===== src/rtl/ham_secded_dec.sv =====
// Two-stage pipelined extended-Hamming SECDED decoder on a valid/ready stream.
// Define HAM_ERR_CNT_EN to build the saturating SEC/DED delivery counters.
module ham_secded_dec #(
  parameter  int unsigned DATA_W = 4,
  parameter  int unsigned CNT_W  = 16,
  localparam int unsigned P_W    = (DATA_W <= 4)  ? 3 :
                                   (DATA_W <= 11) ? 4 :
                                   (DATA_W <= 26) ? 5 :
                                   (DATA_W <= 57) ? 6 : 7,
  localparam int unsigned CODE_W = DATA_W + P_W + 1
) (
  input  logic              clk,
  input  logic              rst,
  input  logic              in_valid,
  output logic              in_ready,
  input  logic [CODE_W-1:0] in_code,
  output logic              out_valid,
  input  logic              out_ready,
  output logic [DATA_W-1:0] out_data,
  output logic              out_sec,
  output logic              out_ded,
  output logic [P_W-1:0]    out_syn,
  input  logic              cnt_clr,
  output logic [CNT_W-1:0]  sec_cnt,
  output logic [CNT_W-1:0]  ded_cnt
);

  // Hamming position carrying data bit k (non-power-of-two positions, ascending from 3).
  function automatic int unsigned data_pos(input int unsigned k);
    int unsigned n;
    data_pos = 0;
    n = 0;
    for (int unsigned p = 3; p < CODE_W; p++) begin
      if ((p & (p - 1)) != 0) begin
        if (n == k) data_pos = p;
        n++;
      end
    end
  endfunction

  logic              en;
  logic              s1_valid;
  logic              s1_par;
  logic [P_W-1:0]    s1_syn;
  logic [CODE_W-1:0] s1_code;
  logic [P_W-1:0]    syn_c;
  logic              par_c;
  logic [CODE_W-1:0] fixed_c;
  logic              hit_c;
  logic              sec_c;
  logic              ded_c;
  logic [DATA_W-1:0] data_c;

  assign en       = !out_valid || out_ready;
  assign in_ready = en;

  // Syndrome is the XOR of the indices of every set Hamming position.
  always_comb begin
    syn_c = '0;
    for (int unsigned i = 1; i < CODE_W; i++) begin
      if (in_code[i]) syn_c = syn_c ^ P_W'(i);
    end
    par_c = ^in_code;
  end

  // Correction: only flip when overall parity says a single error and S names a real position.
  always_comb begin
    fixed_c = s1_code;
    hit_c   = 1'b0;
    sec_c   = 1'b0;
    ded_c   = 1'b0;
    for (int unsigned i = 1; i < CODE_W; i++) begin
      if (s1_par && (s1_syn == P_W'(i))) begin
        fixed_c[i] = ~s1_code[i];
        hit_c      = 1'b1;
      end
    end
    if (s1_syn == '0) sec_c = s1_par;
    else if (hit_c)   sec_c = 1'b1;
    else              ded_c = 1'b1;
  end

  for (genvar k = 0; k < DATA_W; k++) begin : g_data
    assign data_c[k] = fixed_c[data_pos(k)];
  end

  // Both stages advance together on en, so a stage-1 bubble is held during a stall.
  always_ff @(posedge clk) begin
    if (rst) begin
      s1_valid  <= 1'b0;
      s1_par    <= 1'b0;
      s1_syn    <= '0;
      s1_code   <= '0;
      out_valid <= 1'b0;
      out_data  <= '0;
      out_sec   <= 1'b0;
      out_ded   <= 1'b0;
      out_syn   <= '0;
    end else if (en) begin
      s1_valid  <= in_valid;
      if (in_valid) begin
        s1_par  <= par_c;
        s1_syn  <= syn_c;
        s1_code <= in_code;
      end
      out_valid <= s1_valid;
      if (s1_valid) begin
        out_data <= data_c;
        out_sec  <= sec_c;
        out_ded  <= ded_c;
        out_syn  <= s1_syn;
      end
    end
  end

`ifdef HAM_ERR_CNT_EN
  logic xfer;
  assign xfer = out_valid && out_ready;

  // Clear has priority over a same-cycle increment.
  always_ff @(posedge clk) begin
    if (rst || cnt_clr) begin
      sec_cnt <= '0;
      ded_cnt <= '0;
    end else if (xfer) begin
      if (out_sec && (sec_cnt != '1)) sec_cnt <= sec_cnt + CNT_W'(1);
      if (out_ded && (ded_cnt != '1)) ded_cnt <= ded_cnt + CNT_W'(1);
    end
  end
`else
  logic unused_cnt_clr;
  assign unused_cnt_clr = cnt_clr;
  assign sec_cnt        = '0;
  assign ded_cnt        = '0;
`endif

endmodule


===== config.mk =====
export PLATFORM = asap7
export DESIGN_NAME = ham_secded_dec
export DESIGN_NICKNAME = d
export VERILOG_FILES = /design/src/rtl/ham_secded_dec.sv
export SDC_FILE = /design/constraint.sdc
export NUM_CORES = 1
export LEC_CHECK = 0
export BUFFER_PORTS_ARGS = -buffer_cell BUFx3_ASAP7_75t_R
export CORE_MARGIN = 0.75
export CORE_UTILIZATION = 48
export CORNER = TC
export CTS_CLUSTER_SIZE = 24
export DETAILED_ROUTE_END_ITERATION = 10
export PLACE_DENSITY = 0.83
export SKIP_LAST_GASP = 1
export SYNTH_ARGS = -nofsm -noshare
export SYNTH_HDL_FRONTEND = slang
export SYNTH_SLANG_ARGS = --single-unit

===== constraint.sdc =====
# times in ps, capacitances in fF
create_clock -name clk -period 270 [get_ports clk]
set_clock_uncertainty 15 [all_clocks]
set_input_delay 13.5 -clock clk [delete_from_list [all_inputs] [get_ports clk]]
set_output_delay 13.5 -clock clk [all_outputs]
set_load 10 [all_outputs]

==> metrics.txt, run 1 <==
CTS clk-pin slew, worst paths about 31 ps; Critical Path RT between 200 and 250 ps; Least-Margin Pin Slew 82.6 ps; Nets 179; post-route ant nets 0; CTS tree done; final period utilization 81.1%; ratio of cells with drive above 1 in the final layout around 45%; startpoint types flop; Worst Hold Launch out_ready; worst ir drop on vdd ~6.6 mV; dpl hpwl between 150 and 200 µm; die height 7.30 µm; gpl congestion approximately 0.47; status finished clean; Num Clock Sinks 19; DR WL M3 104 µm; max_slew headroom between 70% and 80%; routed vias between 1000 and 1500; WP data arrival 190 ps; CTS Buf Count 3; CP Class flop to output pin; post-synth top area cell DFFHQNx1; mapped cell area between 15 and 20 µm²; synthesized area per cell around 0.12 µm²; Max Cap Viol 0; Residual DRC 0; Max Clk Rate between 4 and 5 GHz; yosys warns 1; fin area 19.3 µm²; core footprint 32.8 µm²; Worst Setup SP out_valid; PD cells ~13000 nW/µm²; top cells by area, synth DFFHQNx1, BUFx2, OA211x2; cell row count 21; cells after synthesis between 100 and 150; vias per cell 4.95; first-pass GRT wire length 401 µm; DR WL/cell approximately 1.1 µm; GRT Util Overall ~6.0%; minimum clock period between 200 and 250 ps; synth unique cells 20; synthesized flop and latch total 19; CP Capture Type output pin; vias in the first global route a little over 1000; Final Util between 50% and 60%; Initial Util approximately half; RSZ-0062 raised after global routing false; Finish-stage setup viols 0; Hold/Removal Path Class input pin to flop; Pleak 15.1 nW; Worst R2R Start s1_par; root buf cell BUFx2; Die ar. ~53 µm²; Initial DRC Count 13; WL M2 ~83 µm; Clock H-tree levels 1; WL M4 23 µm; Synth top area share 34.3%; final hold violation count 0; Setup TNS Final 0 ps; n_diodes 0; uppermost layer routed M5; grt total ovfl 0; Max Slew Vio Count 0; Seq/Total Area, Yosys between 30% and 40%; I/O pin count between 50 and 60; Post-DP Area 18.0 µm²; setup slack after layout between 50 and 60 ps; width of the die ~7.3 µm; largest net degree at the start of global routing 18; drt first pass iters 2; dpl ws approximately 54 ps; IO Port Bufs 22; total length of routed wires around 240 µm; crit-path max FO 7; Clk Latency, worst-skew pair around 46 ps; Bufs on Longest Clock Path 2; Layout area overhead 19.2%
[power breakdown]
group          switching (mW)  internal [mW]
combinational          0.0607         0.0318
clock                  0.0254         0.0270
sequential            0.00593         0.0917
total                  0.0920          0.150
[state kept, by name, summed over array words and instances (netlist names)]
signal     flops
out_data       4
s1_code        4
out_syn        3
s1_syn         3
out_ded        1
out_sec        1
out_valid      1
s1_par         1
s1_valid       1
[worst paths after layout]
check	slack, ps	end	cells past startpoint
min	2	out_valid	5
max	51	in_ready	3
min reg2reg	60	out_syn[2]	2
max reg2reg	54	out_data[3]	4
[synth_stat cells, drive strengths merged]
master  count
AO21        4
XOR2        6
OR3         4
BUF        35
AOI21       1
OR4         4
NOR2        3
INV        15
DFFHQN     19
TIELO       1
XNOR2       9
OA21        1
OA211      17
NAND2      11
OR2         1
[metrics by stage]
step | power [mW] | instances | hold slack [ps]
floorplan | 0.187 | 162 | -6.79
global placement | 0.190 | 191 | 11.5
detailed placement | 0.191 | 191 | 12.7
CTS | 0.243 | 207 | 0.0530
global route | 0.250 | 207 | 0.000104
finish | 0.242 | 207 | 1.75
[logic make-up (layout without fill, tap and decap cells)]
family,count (synthesis),in the layout,synth area share (%)
DFF,19,19,34.3
xor gates and xnor gates,15,15,15.0
buffers and inverters,50,53,21.2
AOI/OAI and AO/OA,23,23,15.8
and+or+nand+nor,23,23,13.5
other,1,32,0.271
[final cells by class]
cell class | count | area, µm²
Fill cell | 183 | 13.5
Multi-Input combinational cell | 61 | 7.16
Sequential cell | 19 | 5.54
Timing Repair Buffer | 34 | 2.80
Tie cell | 32 | 1.40
Tap cell | 42 | 1.22
Inverter | 15 | 0.729
Clock buffer | 4 | 0.423
[cells in the final DEF (no fill, tap or decap), drive strengths merged]
| cell | count |
|---|---|
| AO21 | 4 |
| AOI21 | 1 |
| BUF | 38 |
| DFFHQN | 19 |
| INV | 15 |
| NAND2 | 11 |
| NOR2 | 3 |
| OA21 | 1 |
| OA211 | 17 |
| OR2 | 1 |
| OR3 | 4 |
| OR4 | 4 |
| TIELO | 32 |
| XNOR2 | 9 |
| XOR2 | 6 |
[per-layer routing]
metal | up-vias | global-route usage, %
M2 | 491 | 11.2
M3 | 77 | 11.8
M5 | 0 | 4.56
M7 | - | 0
M1 | 427 | -
M4 | 30 | 2.21
M6 | 0 | 0
[critical path: stages, from the launching register on]
cell      delay [ps]
DFFHQNx1          66
NOR2x2            28
INVx6             17
BUFx3             32
[repair_timing]
item,4_1_cts,5_1_grt
setup buffers,0,0
hold buffers,12,0
setup endpoints to repair,0,0
hold endpoints to repair,6,0
gates resized for setup,0,0
Note: power is estimated with default switching activity, not from simulation.
==> inputs of run 2 (changes only) <==
clock period = 220 ps   (was 270 ps; I/O delays follow)
==> metrics.txt, run 2 (synthesis results as in run 1) <==
post-route ant nets 0 (unchanged); placed cell count 195 (was 191); Max Clk Rate approximately 4.7 GHz; CP Capture Type flop (was output pin); Max Cap Viol 0 (unchanged); IO Port Bufs 22 (unchanged); Setup crit end out_ded (was in_ready); max_slew headroom 73.6% (was 74.2%); status finished clean (unchanged); startpoint types flop (unchanged); dpl ws 11.0 ps (was 53.5 ps); I/O pin count 56 (unchanged); area of the multi-input gates 7.16 µm² (unchanged); width of the die 7.30 µm (unchanged); gpl congestion 0.469 (was 0.465); Initial DRC Count 16 (was 13); Worst R2R Start out_valid (was s1_par); biggest regs out_data x4, s1_code x4 (unchanged); GRT Util Overall 6.16% (was 5.99%); Worst Setup SP out_valid (unchanged); R2R setup slack 6 ps (was 54 ps); most frequent cells in the layout TIELOx1, BUFx3, DFFHQNx1 (unchanged); Min Hold Slack 4.29 ps (was 1.75 ps); crit-path max FO 7 (unchanged); Worst Hold Launch rst (was out_ready); fin area 19.9 µm² (was 19.3 µm²); worst ir drop on vdd 9.66 mV (was 6.59 mV); vias in the first global route 1081 (was 1016); routed vias 1076 (was 1025); Residual DRC 0 (unchanged); fillers 191 (was 183); first-pass GRT wire length 404 µm (was 401 µm); Post-DP Area 18.3 µm² (was 18.0 µm²); Nets 186 (was 179); worst reg2reg path depth 4 (unchanged); vias per cell 5.03 (was 4.95); setup slack after layout 6.20 ps (was 51.1 ps); Hold/Removal Path Class input pin to flop (unchanged); RSZ-0062 raised after global routing true (was false); Die ar. 53.3 µm² (unchanged); Storage cell area 5.54 µm² (unchanged); CTS clk-pin slew, worst paths 33 ps (was 31 ps); grt total ovfl 0 (unchanged); Pleak 16.2 nW (was 15.1 nW); Critical Path RT 248 ps (was 242 ps); root buf cell BUFx2 (unchanged); Layout area overhead 23.2% (was 19.2%); Least-Margin Pin Slew 84.5 ps (was 82.6 ps); total length of routed wires 249 µm (was 235 µm); final period utilization 97.2%; hold path depth 5 (unchanged); Setup TNS Final 0 ps (unchanged); drt first pass iters 2 (unchanged); minimum clock period 214 ps; Clk Latency, worst-skew pair 46 ps (about the same); commonest non-fill, non-tap cell in the layout TIELOx1 (unchanged); Initial Util 49.4% (unchanged); Non-Filler Instances 214 (was 207); die height 7.30 µm (unchanged); core footprint 32.8 µm² (unchanged); largest net degree at the start of global routing 18 (unchanged); worst r2r dst out_ded (was out_data[3]); Num Clock Sinks 19 (unchanged); Max Slew Vio Count 0 (unchanged); dpl hpwl 207 µm (was 188 µm); WP data arrival 242 ps (was 190 ps); Finish-stage setup viols 0 (unchanged); PD cells 15200 nW/µm² (was 12600 nW/µm²); final hold violation count 0 (unchanged); n_diodes 0 (unchanged); CTS Buf Count 3 (unchanged); Bufs on Longest Clock Path 2 (unchanged); ratio of cells with drive above 1 in the final layout 47.1% (was 44.8%); DR WL/cell 1.16 µm (was 1.14 µm); CTS tree done (unchanged); cell row count 21 (unchanged); CP Class flop to flop (was flop to output pin); Clock H-tree levels 1 (unchanged)
run 2: what timing repair did:
| item | in CTS | in global routing |
|---|---|---|
| endpoints found under the setup margin | 0 | 5 |
| hold endpoints to repair | 9 | 0 |
| setup buffers | 0 | 1 |
| hold buffers | 14 | 0 |
| gates resized for setup | 0 | 2 |
run 2: metrics by stage:
| stage | power, mW | utilization [%] |
|---|---|---|
| finish | 0.303 | 60.8 |
| global route | 0.312 | 60.8 |
| CTS | 0.303 | 60.3 |
| detailed placement | 0.238 | 55.9 |
| global placement | 0.236 | 55.9 |
| floorplan | 0.230 | - |
run 2: area by class of cell:
class | count | area share, %
Tie cell | 32 | 7.03
Clock buffer | 4 | 2.12
Tap cell | 42 | 6.15
Sequential cell | 19 | 27.8
Inverter | 15 | 3.66
Multi-Input combinational cell | 61 | 35.9
Timing Repair Buffer | 41 | 17.3
run 2: power breakdown:
group / leakage (nW) / switching, mW / total [mW] / internal (mW)
clock: 0.512 / 0.0313 / 0.0644 / 0.0331
sequential: 4.29 / 0.00681 / 0.119 / 0.113
combinational: 11.4 / 0.0762 / 0.119 / 0.0427
total: 16.2 / 0.114 / 0.303 / 0.188
run 2: per-layer routing:
metal / part of all wire, % / wire (µm) / up-vias / global-route usage, %
M1: - / - / 442 / -
M2: 31 / 77 / 523 / 10.1
M3: 48 / 119 / 78 / 12.7
M4: 11 / 28 / 33 / 3.35
M5: 9.6 / 24 / 0 / 4.30
M6: 0 / 0 / 0 / 0
M7: 0 / 0 / - / 0
run 2: how the worst min path moves through the flow:
| stage | end | slack (ps) |
|---|---|---|
| after detailed placement | out_valid | 10 |
| after CTS | s1_valid | 3 |
| after floorplan | out_valid | -9 |
| after global placement | out_valid | 9 |
| final | s1_valid | 4 |
| after global routing | s1_valid | 2 |
run 2: worst max-delay path, stage by stage, from the launching register on:
cell	delay (ps)
DFFHQNx1	67
NOR2x2	28
OR2x2	40
AO21x1	26
OA211x2	35
==> inputs of run 3 (changes only) <==
CORE_MARGIN = not set   (was 0.75)
==> metrics.txt, run 3 (synthesis results as in run 1) <==
status finished clean (unchanged); I/O pin count 56 (unchanged); WP data arrival 242 ps (about the same); Worst Setup SP out_valid (unchanged); CTS clk-pin slew, worst paths 32 ps (was 33 ps); placed cell count 196 (was 195); IO Port Bufs 22 (unchanged); Max Cap Viol 0 (unchanged); Initial DRC Count 29 (was 16); grt total ovfl 0 (unchanged); R2R setup slack 6 ps (about the same); routed vias 1084 (was 1076); area of the multi-input gates 7.16 µm² (unchanged); Min Hold Slack 4.51 ps (was 4.29 ps); Storage cell area 5.54 µm² (unchanged); Max stage delay on crit path 66 ps (was 67 ps); Hold/Removal Path Class input pin to flop (unchanged); GRT Util Overall 5.61% (was 6.16%); Layout area overhead 22.3% (was 23.2%); Buffers & Inverters on Critical Path 1 (was 0); Net Sw Power 0.113 mW (was 0.114 mW); Logic pwr share 41.6% (was 39.3%); Critical Path RT 247 ps (was 248 ps); gpl congestion 0.474 (was 0.469); most frequent cells in the layout TIELOx1, BUFx3, DFFHQNx1 (unchanged); startpoint types flop (unchanged); Worst Hold Launch in_valid (was rst); hold path depth 3 (was 5); Post-DP Area 18.4 µm² (was 18.3 µm²); root buf cell BUFx2 (unchanged); worst ir drop on vdd 7.97 mV (was 9.66 mV); WL M2 79 µm (was 77 µm); crit-path max FO 14 (was 7); crit-path cells NOR2x2, INVx6, NAND2x2, NAND2x1, OA211x2 (was NOR2x2, OR2x2, AO21x1, OA211x2); core footprint 32.5 µm² (was 32.8 µm²); Num Clock Sinks 19 (unchanged); total length of routed wires 271 µm (was 249 µm); final period utilization 97.5% (was 97.2%); cell family with most CP delay simple AND/OR/NAND/NOR gates (unchanged); Bufs on Longest Clock Path 2 (unchanged); DR WL/cell 1.27 µm (was 1.16 µm); largest net degree at the start of global routing 18 (unchanged); WL M4 28 µm (unchanged); worst reg2reg path depth 5 (was 4); die height 7.80 µm (was 7.30 µm); Clock H-tree levels 1 (unchanged); fin area 19.8 µm² (was 19.9 µm²); max_slew headroom 72.1% (was 73.6%); Die ar. 60.9 µm² (was 53.3 µm²); Crit-path slowest cell DFFHQNx1 (unchanged); DR WL M3 130 µm (was 119 µm); ratio of cells with drive above 1 in the final layout 47.1% (unchanged); vias in the first global route 1108 (was 1081); setup slack after layout 5.60 ps (was 6.20 ps); CP Capture Type flop (unchanged); Initial Util 49.8% (was 49.4%); Switching Fraction 39.4% (was 37.8%); Pleak 15.9 nW (was 16.2 nW); Least-Margin Pin Slew 89.4 ps (was 84.5 ps); commonest non-fill, non-tap cell in the layout TIELOx1 (unchanged); Hold EP s1_syn[2] (was s1_valid); CTS Buf Count 3 (unchanged); PD cells 14500 nW/µm² (was 15200 nW/µm²); Worst R2R Start out_valid (unchanged); CP Class flop to flop (unchanged); Nets 186 (unchanged); sequential share of power 41.6% (was 39.4%); vias per cell 5.07 (was 5.03); Clk Latency, worst-skew pair 45 ps (was 46 ps); n_diodes 0 (unchanged); Max Clk Rate 4.66 GHz (was 4.68 GHz); CTS tree done (unchanged); RSZ-0062 raised after global routing true (unchanged); Non-Filler Instances 214 (unchanged); post-route ant nets 0 (unchanged); biggest regs out_data x4, s1_code x4 (unchanged); final hold violation count 0 (unchanged); cell row count 21 (unchanged); drt first pass iters 2 (unchanged); width of the die 7.80 µm (was 7.30 µm); worst r2r dst s1_code[7] (was out_ded); internal power 0.174 mW (was 0.188 mW); dpl hpwl 217 µm (was 207 µm); first-pass GRT wire length 436 µm (was 404 µm); Residual DRC 0 (unchanged); dpl ws 8.08 ps (was 11.0 ps); minimum clock period 214 ps (about the same); fillers 178 (was 191); Finish-stage setup viols 0 (unchanged); power share of the clock group 16.8% (was 21.3%); Max Slew Vio Count 0 (unchanged)
## run 3: final cells by class
type                       count  share of cell area (%)
inverter                      15                    3.69
tap                           42                    6.19
clock buffer                   4                    1.47
timing repair buffer          41                    17.3
sequential                    19                    28.0
tie                           32                    7.08
multi-input combinational     61                    36.2
## run 3: worst max-delay path by stage
stage          depth (start not counted)  slack (ps)           to
2_1_floorplan                          6         0.2   s1_code[3]
3_3_place_gp                           4          13  out_data[3]
5_1_grt                                5        -0.4   s1_code[7]
3_5_place_dp                           4           8  out_data[0]
6_report                               5           6   s1_code[7]
4_1_cts                                3           3     in_ready
## run 3: timing repair
item	CTS	global route
hold endpoints to repair	6	0
endpoints found under the setup margin	0	4
resized for setup	0	1
setup buffers	0	1
hold buffers	13	0
## run 3: power by group through the flow
stage / logic [mW] / registers, mW / clock network (mW)
floorplan: 0.106 / 0.123 / 0
global placement: 0.114 / 0.123 / 0
detailed placement: 0.115 / 0.124 / 0
CTS: 0.119 / 0.119 / 0.0492
global route: 0.123 / 0.120 / 0.0510
finish: 0.119 / 0.119 / 0.0481
## run 3: metal layers
metal | share of wire, % | track usage (%)
M2 | 29 | 8.99
M3 | 48 | 12.0
M6 | 0 | 0
M5 | 12 | 3.82
M4 | 10 | 2.78
M7 | 0 | 0
## run 3: through the flow
stage	TNS, ps	power, mW	utilization (%)
finish	0	0.287	60.9
global route	-0.439	0.294	60.9
CTS	0	0.287	60.6
detailed placement	0	0.239	56.7
global placement	0	0.237	56.7
floorplan	0	0.230	-
## run 3: worst min-delay path, stage by stage
cell,delay [ps]
BUFx3,18
AO21x1,21
OA211x2,32
